===== src/rtl/qpsk_ctrl_pkg.sv =====
// Shared types, widths and saturating/abs helpers for the QPSK carrier-recovery loop.
package qpsk_ctrl_pkg;

  localparam int unsigned DW       = 14;
  localparam int unsigned INT_W    = 24;
  localparam int unsigned SUM_W    = INT_W + 1;
  localparam int unsigned HOLD_GAP = 256;

  typedef enum logic [1:0] {
    ST_IDLE    = 2'd0,
    ST_ACQUIRE = 2'd1,
    ST_TRACK   = 2'd2,
    ST_HOLD    = 2'd3
  } loop_state_t;

  localparam logic signed [SUM_W-1:0] DW_MAX  = SUM_W'((2 ** (DW - 1)) - 1);
  localparam logic signed [SUM_W-1:0] INT_MAX = SUM_W'((2 ** (INT_W - 1)) - 1);

  // Symmetric clamp: the most negative code is never produced.
  function automatic logic signed [DW-1:0] sat_dw(input logic signed [SUM_W-1:0] x);
    logic signed [SUM_W-1:0] y;
    y = x;
    if (x > DW_MAX) y = DW_MAX;
    else if (x < -DW_MAX) y = -DW_MAX;
    return DW'(y);
  endfunction

  function automatic logic signed [INT_W-1:0] sat_int(input logic signed [SUM_W-1:0] x);
    logic signed [SUM_W-1:0] y;
    y = x;
    if (x > INT_MAX) y = INT_MAX;
    else if (x < -INT_MAX) y = -INT_MAX;
    return INT_W'(y);
  endfunction

  // Magnitude as unsigned; -2^(DW-1) maps to 2^(DW-1) without overflow.
  function automatic logic [DW-1:0] abs_dw(input logic signed [DW-1:0] x);
    return x[DW-1] ? DW'(-x) : DW'(x);
  endfunction

endpackage


===== src/rtl/carrier_lock_det.sv =====
// Lock detector: consecutive good/bad sample counters with threshold compares.
module carrier_lock_det
  import qpsk_ctrl_pkg::*;
#(
  parameter int unsigned LOCK_THR   = 256,
  parameter int unsigned LOCK_CNT   = 64,
  parameter int unsigned UNLOCK_THR = 1024,
  parameter int unsigned UNLOCK_CNT = 16
) (
  input  logic                 clk,
  input  logic                 rst_n,
  input  logic                 clr_i,
  input  logic                 valid_i,
  input  logic signed [DW-1:0] err_i,
  output logic                 lock_hit_c_o,
  output logic                 unlock_hit_c_o
);

  localparam int unsigned GW = $clog2(LOCK_CNT + 1);
  localparam int unsigned BW = $clog2(UNLOCK_CNT + 1);
  localparam logic [GW-1:0] GOOD_MAX     = GW'(LOCK_CNT);
  localparam logic [BW-1:0] BAD_MAX      = BW'(UNLOCK_CNT);
  localparam logic [DW-1:0] LOCK_THR_W   = DW'(LOCK_THR);
  localparam logic [DW-1:0] UNLOCK_THR_W = DW'(UNLOCK_THR);

  logic [DW-1:0] err_abs;
  logic          good_c, bad_c;
  logic [GW-1:0] good_q, good_d;
  logic [BW-1:0] bad_q, bad_d;

  assign err_abs = abs_dw(err_i);
  assign good_c  = err_abs < LOCK_THR_W;
  assign bad_c   = err_abs > UNLOCK_THR_W;

  // Hits fire on the sample that completes the run, not one cycle later.
  assign lock_hit_c_o   = valid_i && good_c && (good_q >= GW'(LOCK_CNT - 1));
  assign unlock_hit_c_o = valid_i && bad_c && (bad_q >= BW'(UNLOCK_CNT - 1));

  always_comb begin
    good_d = good_q;
    bad_d  = bad_q;
    if (clr_i) begin
      good_d = '0;
      bad_d  = '0;
    end else if (valid_i) begin
      good_d = !good_c ? '0 : ((good_q == GOOD_MAX) ? good_q : good_q + GW'(1));
      bad_d  = !bad_c  ? '0 : ((bad_q == BAD_MAX)   ? bad_q  : bad_q + BW'(1));
    end
  end

  always_ff @(posedge clk or negedge rst_n) begin
    if (!rst_n) begin
      good_q <= '0;
      bad_q  <= '0;
    end else begin
      good_q <= good_d;
      bad_q  <= bad_d;
    end
  end

endmodule


===== src/rtl/carrier_loop_ctrl.sv =====
// QPSK carrier-recovery loop sequencer: PI loop filter, gain scheduling, lock/timeout FSM.
// Define CARRIER_HOLD_EN to add the HOLD state (TRACK with no samples for HOLD_GAP cycles).
module carrier_loop_ctrl
  import qpsk_ctrl_pkg::*;
#(
  parameter int unsigned INT_FRAC    = 4,
  parameter int unsigned KP_ACQ      = 2,
  parameter int unsigned KI_ACQ      = 6,
  parameter int unsigned KP_TRK      = 4,
  parameter int unsigned KI_TRK      = 10,
  parameter int unsigned LOCK_THR    = 256,
  parameter int unsigned LOCK_CNT    = 64,
  parameter int unsigned UNLOCK_THR  = 1024,
  parameter int unsigned UNLOCK_CNT  = 16,
  parameter int unsigned ACQ_TIMEOUT = 65535
) (
  input  logic                 clk_8megahz,
  input  logic                 rst_n,
  input  logic                 enable,
  input  logic signed [DW-1:0] err_data,
  input  logic                 err_valid,
  output logic signed [DW-1:0] nco_ctrl,
  output logic                 nco_clear,
  output logic                 locked,
  output logic                 lock_lost,
  output logic [1:0]           loop_state
);

  localparam int unsigned TW = $clog2(ACQ_TIMEOUT + 1);

  loop_state_t             state_q, state_d;
  logic signed [INT_W-1:0] integ_q, integ_new;
  logic signed [DW-1:0]    nco_q, nco_new;
  logic [TW-1:0]           timer_q;
  logic                    nco_clear_q, locked_q, lock_lost_q;
  logic                    sample_c, timeout_c, restart_c, clr_c;
  logic                    lock_hit_c, unlock_hit_c;
  logic signed [SUM_W-1:0] err_x, p_term, i_term, integ_sum, nco_sum;

  assign sample_c  = enable && err_valid && (state_q != ST_IDLE);
  assign timeout_c = (state_q == ST_ACQUIRE) && (timer_q == TW'(ACQ_TIMEOUT - 1));

  // PI filter; gains follow the state the sample arrives in (HOLD uses tracking gains).
  assign err_x     = SUM_W'(err_data);
  assign p_term    = (state_q == ST_ACQUIRE) ? (err_x >>> KP_ACQ) : (err_x >>> KP_TRK);
  assign i_term    = (state_q == ST_ACQUIRE) ? (err_x >>> KI_ACQ) : (err_x >>> KI_TRK);
  assign integ_sum = SUM_W'(integ_q) + i_term;
  assign integ_new = sat_int(integ_sum);
  assign nco_sum   = p_term + SUM_W'(integ_new >>> INT_FRAC);
  assign nco_new   = sat_dw(nco_sum);

`ifdef CARRIER_HOLD_EN
  localparam int unsigned HW = $clog2(HOLD_GAP + 1);
  logic [HW-1:0] hold_q;
  logic          gap_c;
  assign gap_c = (hold_q == HW'(HOLD_GAP - 1)) && !sample_c;
`endif

  carrier_lock_det #(
    .LOCK_THR   (LOCK_THR),
    .LOCK_CNT   (LOCK_CNT),
    .UNLOCK_THR (UNLOCK_THR),
    .UNLOCK_CNT (UNLOCK_CNT)
  ) u_lock_det (
    .clk            (clk_8megahz),
    .rst_n          (rst_n),
    .clr_i          (clr_c),
    .valid_i        (sample_c),
    .err_i          (err_data),
    .lock_hit_c_o   (lock_hit_c),
    .unlock_hit_c_o (unlock_hit_c)
  );

  // Next state; disable overrides everything, lock beats a coincident timeout.
  always_comb begin
    state_d   = state_q;
    restart_c = 1'b0;
    if (!enable) begin
      state_d = ST_IDLE;
    end else begin
      case (state_q)
        ST_IDLE:    state_d = ST_ACQUIRE;
        ST_ACQUIRE: begin
          if (lock_hit_c)     state_d = ST_TRACK;
          else if (timeout_c) restart_c = 1'b1;
        end
        ST_TRACK: begin
          if (unlock_hit_c) state_d = ST_ACQUIRE;
`ifdef CARRIER_HOLD_EN
          else if (gap_c)   state_d = ST_HOLD;
`endif
        end
`ifdef CARRIER_HOLD_EN
        ST_HOLD:    if (sample_c) state_d = ST_TRACK;
`endif
        default:    state_d = ST_IDLE;
      endcase
    end
  end

  assign clr_c = (state_d != state_q) || restart_c;

  always_ff @(posedge clk_8megahz or negedge rst_n) begin
    if (!rst_n) begin
      state_q     <= ST_IDLE;
      integ_q     <= '0;
      nco_q       <= '0;
      timer_q     <= '0;
      nco_clear_q <= 1'b0;
      locked_q    <= 1'b0;
      lock_lost_q <= 1'b0;
    end else begin
      state_q     <= state_d;
      nco_clear_q <= ((state_q == ST_IDLE) && (state_d == ST_ACQUIRE)) || restart_c;
      lock_lost_q <= (state_q == ST_TRACK) && (state_d == ST_ACQUIRE);
      locked_q    <= (state_d == ST_TRACK) || (state_d == ST_HOLD);
      if (!enable || (state_q == ST_IDLE) || restart_c) integ_q <= '0;
      else if (sample_c)                                integ_q <= integ_new;
      if (!enable)       nco_q <= '0;
      else if (sample_c) nco_q <= nco_new;
      if ((state_q == ST_ACQUIRE) && (state_d == ST_ACQUIRE) && !restart_c)
        timer_q <= timer_q + TW'(1);
      else
        timer_q <= '0;
    end
  end

`ifdef CARRIER_HOLD_EN
  // Idle-gap counter for entering HOLD.
  always_ff @(posedge clk_8megahz or negedge rst_n) begin
    if (!rst_n) hold_q <= '0;
    else if ((state_q == ST_TRACK) && (state_d == ST_TRACK) && !sample_c) hold_q <= hold_q + HW'(1);
    else hold_q <= '0;
  end
`endif

  assign nco_ctrl   = nco_q;
  assign nco_clear  = nco_clear_q;
  assign locked     = locked_q;
  assign lock_lost  = lock_lost_q;
  assign loop_state = state_q;

endmodule

===== config.mk =====
export PLATFORM = ihp-sg13g2
export DESIGN_NAME = carrier_loop_ctrl
export DESIGN_NICKNAME = d
export VERILOG_FILES = /design/src/rtl/qpsk_ctrl_pkg.sv /design/src/rtl/carrier_lock_det.sv /design/src/rtl/carrier_loop_ctrl.sv
export SDC_FILE = /design/constraint.sdc
export NUM_CORES = 1
export LEC_CHECK = 0
export ABC_AREA = 0
export BUFFER_PORTS_ARGS = -buffer_cell sg13g2_buf_2
export CAP_MARGIN = 20
export CORE_ASPECT_RATIO = 1.4
export CORE_MARGIN = 25
export CORE_UTILIZATION = 45
export DETAILED_ROUTE_END_ITERATION = 12
export PLACE_DENSITY = 0.72
export SYNTH_ARGS = -nofsm -noshare
export SYNTH_HDL_FRONTEND = slang
export SYNTH_SLANG_ARGS = --single-unit

===== constraint.sdc =====
create_clock -name clk_8megahz -period 4.5 [get_ports clk_8megahz]
set_clock_uncertainty 0.05 [all_clocks]
set_input_delay 0.9 -clock clk_8megahz [delete_from_list [all_inputs] [get_ports clk_8megahz]]
set_output_delay 0.9 -clock clk_8megahz [all_outputs]
set_load 0.02 [all_outputs]

# After elaboration in Yosys (flattened, before gate mapping)
# Cells that the tools add are included.
# classes
add_sub_neg	6
magnitude_cmp	8
eq_ne	12
n_mux	28
reduce_logical	24
# op_table
operator	count
$mux 24	4
$mux 14	5
$mux 7	5
$add 24x8->25	1
$gt 25x24->1 const B	1
$lt 25x24->1 const B	1
$add 12x20->21	1
$gt 21x14->1 const B	1
$lt 21x14->1 const B	1
$mux 5	4
$add 16x1->16 const B	1
$eq 16x16->1 const B	1
$mux 16	1
$gt 14x11->1 const B	1
$lt 14x9->1 const B	1
$neg 14->14	1
$logic_and 1x1->1	11
$mux 11	1
$add 7x1->7 const B	1
$eq 7x7->1 const B	1
$ge 7x6->1 const B	1
$eq 2x2->1 const B	3
$mux 2	3
$ne 3x3->1 const B	2
other kinds (13)	25
# word_totals
ff_bits	71
in_bits	18
out_inout_bits	19
elab_cells	87

# Depth between registers and ports, before layout
# Gate-level depths: netlist of the first run.
# logic_depth
word_depth	12
mapped_depth	29
depth_no_buf	18

# Modules after synthesis
# Synthesis of the first run repeated with hierarchy kept, for this count alone.
# hier_totals
cells_unflattened	1283
hier_area_um2	15546.8
# modules_own_cells
module	instances	cells_per_inst	area_per_inst_um2	seq_area_each_um2
carrier_loop_ctrl	1	1177	14035.4	2841.4
carrier_lock_det	1	106	1511.4	587.9

# Worst setup path after synthesis of the first run
# OpenSTA, ideal clock, no wires.
# synth_timing
path_type	input-to-reg
start	input port err_data[11]
end	register nco_q[1] (netlist: nco_ctrl[1])
setup_ps	139
t_arrival_ps	3546
required_ps	4311
path_slack_ps	765
stages	26
path_buffers	8
path_cell_list	buf_2 > or2_1 > mux2_2 > and2_1 > buf_4 > and3_1 > a21o_1 > buf_4 > a21o_1 > buf_4 > nand2_1 > a221oi_1 > nand3b_1 > buf_4 > a21o_2 > a221oi_1 > buf_4 > and2_1 > buf_8 > nor4_2 > or3_1 > nand4_1 > nand3b_1 > buf_4 > a21oi_2 > a221oi_1
# synth_between
elab_chain_cells	11
word_cells_on_any_way	14
cone_classes	add/sub: 2; order compare: 4; mux: 8
# synth_lines
element	line	source
start: declaration	carrier_loop_ctrl.sv:20	input logic signed [DW-1:0] err_data,
$mux 7	carrier_loop_ctrl.sv:46	assign i_term = (state_q == ST_ACQUIRE) ? (err_x >>> KI_ACQ) : (err_x >>> KI_TRK);
$add 24x8->25	carrier_loop_ctrl.sv:47	assign integ_sum = SUM_W'(integ_q) + i_term;
$lt 25x24->1	qpsk_ctrl_pkg.sv:32	else if (x < -INT_MAX) y = -INT_MAX;
$mux 24	qpsk_ctrl_pkg.sv:32	
$mux 24	qpsk_ctrl_pkg.sv:31	if (x > INT_MAX) y = INT_MAX;
$add 12x20->21 (*)	carrier_loop_ctrl.sv:49	assign nco_sum = p_term + SUM_W'(integ_new >>> INT_FRAC);
$lt 21x14->1	qpsk_ctrl_pkg.sv:24	else if (x < -DW_MAX) y = -DW_MAX;
$mux 14	qpsk_ctrl_pkg.sv:24	
$mux 14 (*)	qpsk_ctrl_pkg.sv:23	if (x > DW_MAX) y = DW_MAX;
$mux 14 (*)	carrier_loop_ctrl.sv:120	else if (sample_c) nco_q <= nco_new;
$mux 14 (*)	carrier_loop_ctrl.sv:119	if (!enable) nco_q <= '0;
end signal: assignment	carrier_loop_ctrl.sv:120	
end: declaration	carrier_loop_ctrl.sv:33	logic signed [DW-1:0] nco_q, nco_new;
# Every way passes the cells marked *; elsewhere a longest branch is shown, timed or not. The select of a mux whose other input is x is not followed.
# A chain may end at the register's enable or synchronous reset.

# Worst setup path in the final report of the first run
# layout_timing
start	register state_q[0] (netlist: loop_state[0])
end	register nco_q[5] (netlist: nco_ctrl[5])
# layout_between
elab_chain_cells	12
word_cells_on_any_way	18
cone_classes	add/sub: 2; order compare: 4; eq/ne: 2; mux: 8; reduce/logical: 2
# layout_lines
element	line	source
start: declaration	carrier_loop_ctrl.sv:31	loop_state_t state_q, state_d;
start signal: assignment	carrier_loop_ctrl.sv:113	state_q <= state_d;
$eq 2x1->1	carrier_loop_ctrl.sv:45, carrier_loop_ctrl.sv:46	
$mux 7	carrier_loop_ctrl.sv:46	
$add 24x8->25	carrier_loop_ctrl.sv:47	
$lt 25x24->1	qpsk_ctrl_pkg.sv:32	
$mux 24	qpsk_ctrl_pkg.sv:32	
$mux 24	qpsk_ctrl_pkg.sv:31	
$add 12x20->21	carrier_loop_ctrl.sv:49	
$lt 21x14->1	qpsk_ctrl_pkg.sv:24	
$mux 14	qpsk_ctrl_pkg.sv:24	
$mux 14	qpsk_ctrl_pkg.sv:23	
$mux 14	carrier_loop_ctrl.sv:120	
$mux 14	carrier_loop_ctrl.sv:119	
# Parallel ways exist; a longest one is shown, timed or not. The select of a mux whose other input is x is not followed.

==> qor.yml, run 1 <==
diodes: 0
wl_microns: 33800
grt_pass1_wl_microns: 52400
rows: 54
yosys_warnings: 1
synth_area_leaders: "dfrbpq_1 25%, o21ai_1 6.5%, nand2_1 6.1%"
min_path_type: "register to register"
outcome: "finished, violations left"
cts_max_level: 4
cp.depth: 22
synthDistinctLibCells: 38
r2r_start: "loop_state[0]"
overflow: 0
dieArea_sq_um: 51100
antenna_left: 0
wire_per_inst_microns: 28.5
syn-num-nets: 1135
postCtsHoldBufs: 0
clockBufferDepth: 2
grt_pass1_vias: 7783
viasPerCell: 7.29
worst_slew_pin_slew_ns: 0.461
cts_resized: 0
clock-sinks: 70
cap_violations: 0
worstPathCellList: "nor2b_2, buf_1, buf_1, mux2_2, and4_1, a221oi_1, a21oi_2, xnor2_1, o21ai_1, a221oi_1, nor4_2, a221oi_1, a221oi_1, buf_1, a21oi_2, a221oi_1, nor2_1, a22oi_1, and4_1, nor2_2, buf_8, a221oi_1"
synth_area_sq_um: 13900
cp_top_family: "compound AO/OA/AOI/OAI gates"
crit_top_cell: "a221oi_1"
max_freq_mhz: 237
finalSetupViolations: 0
power.density_nw_per_um2: 151
crit_buf_inv: 4
cp-endpoint: "nco_ctrl[5]"
clk_pin_slew_ns: 0.03
critPathSlowestCell: "a221oi_1"
fp.dieW_microns: 198
postCtsSetupBuffers: 0
relSlewSlack: 0.816
ir_drop_mv: 5.94
drv_fanout: 1
drc_errors: 0
avgSynthCellArea_sq_um: 12.4
critPathMaxStageDelay_ns: 0.35
finalMaxSlewViolations: 0
cts-root-buf: "buf_8"
end_kind: "register"
first_iter_violations: 852
port-buffer-count: 36
hold_slack_ns: 0.253
rrSetupSlack_ns: 0.29
leakage_nw: 1020
worstSetupPathType: "register to register"
syn_inst: 1117
hold_viol: 0
synth.top_cell.area_share: 0.247
via_count: 8651
layout_commonest_cell: "nand2_1"
setup_tns_ns: 0
clk_latency_ns: 0.30
r2r_cells: 22
cts_tree: "built"
die_h_microns: 258
num_tap_cells: 0
grt_usage: 0.0889
ys_seq_area_frac: 0.247
core_sq_um: 30200
antenna_found_initial: 0
yosysTopAreaCell: "dfrbpq_1"
timing.final.crit_period_ns: 4.21
dp_hpwl_microns: 27100
cp_max_fo: 8
period_share: 0.936
grt_max_degree: 17
ys_seq_elements: 70
initial_core_util: 0.460
gp_congestion: 0.546
io_pins: 37
drive_above_1_share: 0.0717
fin_nets: 1196
numCtsBuffers: 17
start_kind: "register"
firstDrtPassIters: 5
timing.critical_path.from: "loop_state[0]"
rr_endpoint: "nco_ctrl[5]"
critical_path_required_ns: 4.60
layout_common_cells: "117 x nand2_1, 113 x nor2_1, 107 x buf_1"
arrival_ns: 4.32
violations: "fanout limit"
rsz0062_at_grt: "false"
area_delta_synth_final_pct: 6.58
report_power, final:
group | internal [mW] | switching (mW) | total (mW)
registers | 0.873 | 0.0166 | 0.889
clock network | 0.538 | 0.245 | 0.784
logic | 0.211 | 0.353 | 0.563
total | 1.62 | 0.614 | 2.24
logic make-up after synthesis:
group	synth area share
AOI/OAI and AO/OA	0.212
xor gates and xnor gates	0.0659
buffers and inverters	0.0913
DFF	0.247
muxes	0.0292
and+or+nand+nor	0.355
worst min-delay path by stage:
stage / from / to / slack (ns) / cells past startpoint
finish: u_lock_det.good_q[6] / u_lock_det.good_q[6] / 0.25 / 2
global route: nco_ctrl[13] / nco_ctrl[13] / 0.27 / 2
CTS: u_lock_det.good_q[3] / u_lock_det.good_q[3] / 0.26 / 2
detailed placement: u_lock_det.good_q[3] / u_lock_det.good_q[3] / 0.25 / 2
global placement: u_lock_det.good_q[3] / u_lock_det.good_q[3] / 0.24 / 2
floorplan: u_lock_det.good_q[5] / u_lock_det.good_q[5] / 0.23 / 2
per-layer routing:
layer / part of all wire / wire (microns) / global-route usage / up-vias
Metal1: - / - / - / 4095
Metal2: 0.52 / 17700 / 0.257 / 3982
Metal3: 0.35 / 11800 / 0.107 / 565
Metal4: 0.12 / 4210 / 0.0100 / 9
Metal5: 0.0018 / 61 / 0 / -
sequential cells by signal (all words and copies together), names as in the netlist:
signal and count:
integ_q 24, lock_lost 1, locked 1, loop_state 1
nco_clear 1, nco_ctrl 14, timer_q 16, u_lock_det.bad_q 5
u_lock_det.good_q 7
final cells by class:
type	count	area (sq um)
fillers	1869	15400
multi-input cells	903	9180
flip-flops and latches	70	3430
repair buffers	148	1170
clock buffers	17	749
inverters	38	207
clock inverters	10	54.4
tightest hold or removal path, stage by stage (launching register included):
cell	delay, ns
dfrbpq_1	0.19
nand2_1	0.04
o21ai_1	0.04
synthesized netlist by cell type:
master,count
nand2_1,117
nor2_1,113
o21ai_1,99
a21oi_1,77
dfrbpq_1,70
buf_1,51
nand3_1,44
xnor2_1,44
nor3_1,39
inv_1,38
a221oi_1,36
buf_2,34
nand2b_1,34
a21o_1,33
and2_1,31
nor4_1,28
nand4_1,27
or2_1,26
and3_1,21
mux2_1,19
xor2_1,19
nand3b_1,18
a22oi_1,17
buf_4,15
a21oi_2,13
nor2b_1,10
or3_1,10
or4_1,8
and4_1,6
buf_8,5
nor4_2,5
mux2_2,3
a21o_2,2
buf_16,1
nand2_2,1
nand2b_2,1
nor2_2,1
nor2b_2,1
metrics by stage:
step	instances	worst slack [ns]	power, mW	instance area, sq um	utilization
2_1_floorplan	1117	0.765	1.31	13900	-
3_3_place_gp	1157	0.144	1.44	14000	0.463
3_5_place_dp	1157	0.0764	1.45	14000	0.463
4_1_cts	1184	0.332	2.24	14800	0.489
5_1_grt	1186	0.0463	2.33	14800	0.490
6_report	1186	0.286	2.24	14800	0.490
(Power assumes the default switching activity.)
==> run 2, diff against run 1 <==
--- a/config.mk
+++ b/config.mk
@@ -9,7 +9,6 @@
 export BUFFER_PORTS_ARGS = -buffer_cell sg13g2_buf_2
 export CAP_MARGIN = 20
 export CORE_ASPECT_RATIO = 1.4
-export CORE_MARGIN = 25
 export CORE_UTILIZATION = 45
 export DETAILED_ROUTE_END_ITERATION = 12
 export PLACE_DENSITY = 0.72
==> qor.yml, run 2 (synthesis results as in run 1) <==
layout_common_cells: "117 x nand2_1, 113 x nor2_1, 112 x buf_1"
cap_violations: 0  # unchanged
critPathSlowestCell: "a21o_1"
violations: "fanout limit"
port-buffer-count: 36  # unchanged
fp.dieW_microns: 183  # -7.6%
top_register: "integ_q"
place_area_sq_um: 14000  # +0.12%
diodes: 0  # unchanged
setup_tns_ns: 0  # unchanged
cp_max_fo: 8  # unchanged
ff_latch_area_sq_um: 3430  # unchanged
p_comb_frac: 0.250  # -0.002
hold_start: "nco_ctrl[13]"
leakage_nw: 1020  # +0.39%
finalMaxSlewViolations: 0  # unchanged
outcome: "finished, violations left"
period_share: 0.926  # -0.0101
worstSetupPathType: "input pin to register"
overflow: 0  # unchanged
grt_max_degree: 17  # unchanged
drc_errors: 0  # unchanged
via_count: 8587  # -0.74%
core_sq_um: 30200  # unchanged
grt_pass1_vias: 7830  # +0.60%
r2r_start: "loop_state[0]"
dp_hpwl_microns: 26300  # -2.7%
rsz0062_at_grt: "false"
worst_slew_pin_slew_ns: 0.421  # -0.0407 ns
postCtsHoldBufs: 0  # unchanged
initial_core_util: 0.460  # unchanged
drive_above_1_share: 0.0714  # -0.000301
cts_max_level: 4  # unchanged
rows: 54  # unchanged
firstDrtPassIters: 5  # unchanged
clock-sinks: 70  # unchanged
power.density_nw_per_um2: 151  # -0.15%
worstPathCellList: "buf_2, buf_1, inv_1, nor2_1, a221oi_1, nand2_1, a21o_1, a21o_1, and2_1, buf_1, buf_1, buf_1, a21oi_1, buf_1, or2_1, nor3_1, nand2_1, nand3b_1, a21o_1, a22oi_1, and4_1, nor2_2, buf_2, a221oi_1"
end_kind: "register"
power_switching_mw: 0.614  # about the same
power.internal_mw: 1.62  # about the same
timing.final.crit_period_ns: 4.17  # -0.0456 ns
p_total_mw: 2.24  # about the same
drv_fanout: 1  # unchanged
first_iter_violations: 858  # +0.70%
finalSetupViolations: 0  # unchanged
r2r_cells: 24  # +9.1%
final_area_sq_um: 14800  # +0.15%
min_path_type: "register to register"
wire_per_inst_microns: 27.7  # -2.8%
dieArea_sq_um: 44500  # -13%
fill_cells: 1832  # -2.0%
grt_pass1_wl_microns: 51700  # -1.4%
wl_microns: 33000  # -2.4%
multiInputGateArea_sq_um: 9180  # unchanged
min_to: "nco_ctrl[13]"
clk_latency_ns: 0.30  # about the same
hold_depth: 2  # unchanged
antenna_found_initial: 0  # unchanged
ir_drop_mv: 5.42  # -8.9%
seq_power_share: 0.398  # about the same
grt_usage: 0.100  # +0.0111
switching_share: 0.275  # about the same
die_h_microns: 243  # -5.8%
p_clk_frac: 0.352  # about the same
clk_pin_slew_ns: 0.03  # about the same
viasPerCell: 7.21  # -1.2%
relSlewSlack: 0.832  # +0.0162
area_delta_synth_final_pct: 6.73
fin_nets: 1201  # +0.42%
rr_endpoint: "nco_ctrl[11]"
rrSetupSlack_ns: 0.41  # +0.12 ns
hold_slack_ns: 0.254  # +0.000510 ns
clockBufferDepth: 2  # unchanged
cts_tree: "built"
max_freq_mhz: 240  # +1.1%
numCtsBuffers: 17  # unchanged
cts-root-buf: "buf_8"
antenna_left: 0  # unchanged
hold_viol: 0  # unchanged
crit_top_cell: "buf_1"
layout_commonest_cell: "nand2_1"
critical_path_required_ns: 4.61  # about the same
fin_util: 0.491  # +0.000722
arrival_ns: 4.27  # -0.05 ns
start_kind: "input pin"
critPathMaxStageDelay_ns: 0.24  # -0.11 ns
largest_register_ff_count: 24  # unchanged
num_tap_cells: 0  # unchanged
gp_congestion: 0.498  # -8.8%
io_pins: 37  # unchanged
## run 2: changes by cell type in the layout (fill, tap and decap cells not counted)
cell	before	now
buf_8	2	1
buf_2	39	40
buf_1	107	112
## run 2: worst max-delay path, delay by kind of cell
family,cells,cell delay (ns)
compound gates,7,1.10
buf+inv,8,1.04
simple gates,9,1.24
## run 2: layer usage
layer / track usage / vias to the layer above / wire length [microns]
Metal4: 0.00869 / 6 / 3240
Metal1: - / 4122 / -
Metal3: 0.125 / 477 / 11800
Metal2: 0.286 / 3982 / 17900
Metal5: 0 / - / 55
## run 2: worst max-delay path by stage
| stage | from | to | slack (ns) | cells after the start |
|---|---|---|---|---|
| 5_1_grt | err_data[13] | nco_ctrl[2] | 0.02 | 23 |
| 3_5_place_dp | err_data[13] | nco_ctrl[11] | 0.08 | 24 |
| 2_1_floorplan | err_data[11] | nco_ctrl[1] | 0.77 | 26 |
| 6_report | err_data[13] | nco_ctrl[11] | 0.33 | 24 |
| 4_1_cts | loop_state[0] | nco_ctrl[8] | 0.37 | 23 |
| 3_3_place_gp | err_data[13] | nco_ctrl[1] | 0.14 | 23 |
## run 2: power by group through the flow
stage	registers, mW	logic [mW]	clock network [mW]
detailed placement	0.897	0.547	0
CTS	0.889	0.550	0.797
global route	0.891	0.614	0.828
floorplan	0.894	0.419	0
global placement	0.896	0.544	0
finish	0.889	0.559	0.788
## run 2: metrics by stage
stage	worst slack (ns)	instances
after floorplan	0.765	1117
after global placement	0.143	1160
after detailed placement	0.0793	1160
after CTS	0.373	1187
after global routing	0.0194	1191
final	0.331	1191
## run 2: cell type report
cell class / instances / share of cell area
Clock inverter: 10 / 0.00368
Inverter: 38 / 0.0140
Multi-Input combinational cell: 903 / 0.620
Clock buffer: 17 / 0.0506
Sequential cell: 70 / 0.232
Timing Repair Buffer: 153 / 0.0804
## run 2: what timing repair did
item / CTS / global route
setup buffers: 0 / 4
endpoints found under the hold margin: 0 / 0
setup endpoints to repair: 0 / 1
resized for setup: 0 / 0
==> run 3, diff against run 2 <==
--- a/config.mk
+++ b/config.mk
@@ -11,7 +11,7 @@
 export CORE_ASPECT_RATIO = 1.4
 export CORE_UTILIZATION = 45
 export DETAILED_ROUTE_END_ITERATION = 12
-export PLACE_DENSITY = 0.72
+export PLACE_DENSITY_LB_ADDON = 0.2
 export SYNTH_ARGS = -nofsm -noshare
 export SYNTH_HDL_FRONTEND = slang
 export SYNTH_SLANG_ARGS = --single-unit
==> constraint.sdc (replaced) <==
create_clock -name clk_8megahz -period 3.68 [get_ports clk_8megahz]
set_clock_uncertainty 0.05 [all_clocks]
set_input_delay 0.736 -clock clk_8megahz [delete_from_list [all_inputs] [get_ports clk_8megahz]]
set_output_delay 0.736 -clock clk_8megahz [all_outputs]
set_load 0.02 [all_outputs]
==> qor.yml, run 3 (synthesis results as in run 1) <==
outcome: "finished, violations left"
violations: "fanout limit"
relSlewSlack: 0.834  # +0.00159
dr_wl_metal3_microns: 13400  # +13%
overflow: 0  # unchanged
drv_fanout: 1  # unchanged
fill_cells: 1832  # unchanged
arrival_ns: 3.69  # -0.58 ns
firstDrtPassIters: 7  # +2
r2r_start: "loop_state[0]"
r2r_cells: 27  # +13%
dp_hpwl_microns: 28600  # +8.5%
dieArea_sq_um: 44500  # unchanged
seq_power_share: 0.372  # -0.026
via_count: 9361  # +9.0%
hold_viol: 0  # unchanged
numCtsBuffers: 17  # unchanged
largest_register_ff_count: 24  # unchanged
power.density_nw_per_um2: 170  # +13%
wire_per_inst_microns: 24.9  # -10%
power.internal_mw: 2.11  # +30%
cts_tree: "built"
leakage_nw: 884  # -14%
critical_path_required_ns: 3.78  # -0.83 ns
layout_common_cells: "332 x buf_1, 115 x nand2_1, 111 x nor2_1"
cp.depth: 26  # +8.3%
finalMaxSlewViolations: 0  # unchanged
cts_max_level: 4  # unchanged
critPathMaxStageDelay_ns: 0.22  # -0.02 ns
diodes: 0  # unchanged
rows: 54  # unchanged
clk_latency_ns: 0.30  # about the same
hold_depth: 2  # unchanged
antenna_left: 0  # unchanged
layout_commonest_cell: "buf_1"
gp_congestion: 0.490  # -1.5%
ir_drop_mv: 9.67  # +78%
cp_max_fo: 8  # unchanged
ff_latch_area_sq_um: 3430  # unchanged
grt_max_degree: 17  # unchanged
period_share: 0.975
rr_endpoint: "nco_ctrl[12]"
p_clk_frac: 0.329  # -0.023
timing.critical_path.from: "err_data[10]"
io_pins: 37  # unchanged
core_sq_um: 30200  # unchanged
first_iter_violations: 767  # -11%
switching_share: 0.279  # +0.00425
initial_core_util: 0.460  # unchanged
num_tap_cells: 0  # unchanged
worstSetupPathType: "input pin to register"
viasPerCell: 6.43  # -11%
fp.dieW_microns: 183  # unchanged
finalSetupViolations: 0  # unchanged
top_register: "integ_q"
grt_pass1_vias: 8418  # +7.5%
drc_errors: 0  # unchanged
min_path_type: "register to register"
wl_metal2_microns: 20200  # +13%
wl_metal4_microns: 2500  # -23%
worst_slew_pin_slew_ns: 0.417  # -0.00398 ns
max_freq_mhz: 279
cts-root-buf: "buf_8"
drive_above_1_share: 0.109  # +0.0379
area_delta_synth_final_pct: 24.0
wl_microns: 36200  # +9.7%
die_h_microns: 243  # unchanged
grt_pass1_wl_microns: 55300  # +6.9%
grt_usage: 0.107  # +0.00688
timing.final.crit_period_ns: 3.59
rrSetupSlack_ns: 0.16  # -0.25 ns
clockBufferDepth: 2  # unchanged
p_total_mw: 2.92  # +31%
cap_violations: 0  # unchanged
p_comb_frac: 0.299  # +0.049
port-buffer-count: 36  # unchanged
crit_top_cell: "a221oi_1"
start_kind: "input pin"
postCtsHoldBufs: 0  # unchanged
antenna_found_initial: 0  # unchanged
cp-endpoint: "nco_ctrl[12]"
fin_nets: 1465  # +22%
end_kind: "register"
critPathSlowestCell: "mux2_2"
cp_top_family: "compound AO/OA/AOI/OAI gates"
crit_buf_inv: 8  # unchanged
rsz0062_at_grt: "true"
clk_pin_slew_ns: 0.03  # about the same
power_switching_mw: 0.816  # +33%
multiInputGateArea_sq_um: 9350  # +1.8%
hold_slack_ns: 0.252  # -0.00159 ns
clock-sinks: 70  # unchanged
[run 3: cell count changes in the layout (fill, tap and decap cells not counted), sizes merged]
cell	previous run	this run
buf	170	434
[run 3: timing repair]
item	4_1_cts	5_1_grt
setup endpoints to repair	0	14
setup buffers	0	46
resized for setup	0	55
[run 3: layout make-up]
class                           count  share of cell area
Inverter                           38              0.0120
Clock buffer                       17              0.0436
Multi-Input combinational cell    903               0.543
Clock inverter                     10             0.00316
Timing Repair Buffer              417               0.199
Sequential cell                    70               0.199
[run 3: metal layers]
layer	share of wire	GRT usage	vias to the layer above
Metal1	-	-	4656
Metal2	0.56	0.307	4303
Metal3	0.37	0.138	398
Metal4	0.069	0.00293	4
Metal5	0.00044	0	-
[run 3: worst min path at each step]
stage / slack, ns / endpoint / start
after floorplan: 0.23 / u_lock_det.good_q[5] / u_lock_det.good_q[5]
after global placement: 0.24 / nco_ctrl[13] / nco_ctrl[13]
after detailed placement: 0.25 / nco_ctrl[11] / nco_ctrl[11]
after CTS: 0.26 / nco_ctrl[11] / nco_ctrl[11]
after global routing: 0.28 / nco_ctrl[6] / nco_ctrl[6]
final: 0.25 / nco_ctrl[11] / nco_ctrl[11]
[run 3: worst register-to-register path: stages (launching register included)]
cell and delay, ns:
dfrbpq_1 0.18, buf_2 0.12, nand2b_2 0.14, buf_8 0.12, buf_1 0.06, nand3_1 0.05, buf_1 0.09, nand3_1 0.16
and3_1 0.13, a21o_2 0.16, a21oi_2 0.13, mux2_2 0.22, xnor2_1 0.11, a21oi_2 0.12, buf_1 0.10, a221oi_1 0.16
a221oi_1 0.10, buf_2 0.14, buf_2 0.10, a221oi_1 0.13, a21oi_1 0.09, a21o_1 0.14, buf_1 0.08, a22oi_1 0.08
and4_1 0.19, nor2_2 0.06, buf_8 0.09, a221oi_1 0.09
[run 3: stage by stage]
stage | instances | setup slack [ns] | TNS, ns | instance area, sq um | util
floorplan | 1117 | 0.109 | 0 | 13900 | -
global placement | 1383 | -0.156 | -1.87 | 15700 | 0.521
detailed placement | 1383 | -0.188 | -2.30 | 15700 | 0.521
CTS | 1410 | 0.0650 | 0 | 16500 | 0.548
global route | 1455 | -0.0566 | -0.347 | 17200 | 0.570
finish | 1455 | 0.0930 | 0 | 17200 | 0.570
[run 3: power groups by stage]
stage / logic (mW) / clock network [mW] / registers [mW]
4_1_cts: 0.807 / 0.971 / 1.09
3_5_place_dp: 0.800 / 0 / 1.10
3_3_place_gp: 0.796 / 0 / 1.10
2_1_floorplan: 0.513 / 0 / 1.09
6_report: 0.875 / 0.962 / 1.09
5_1_grt: 0.954 / 1.01 / 1.09
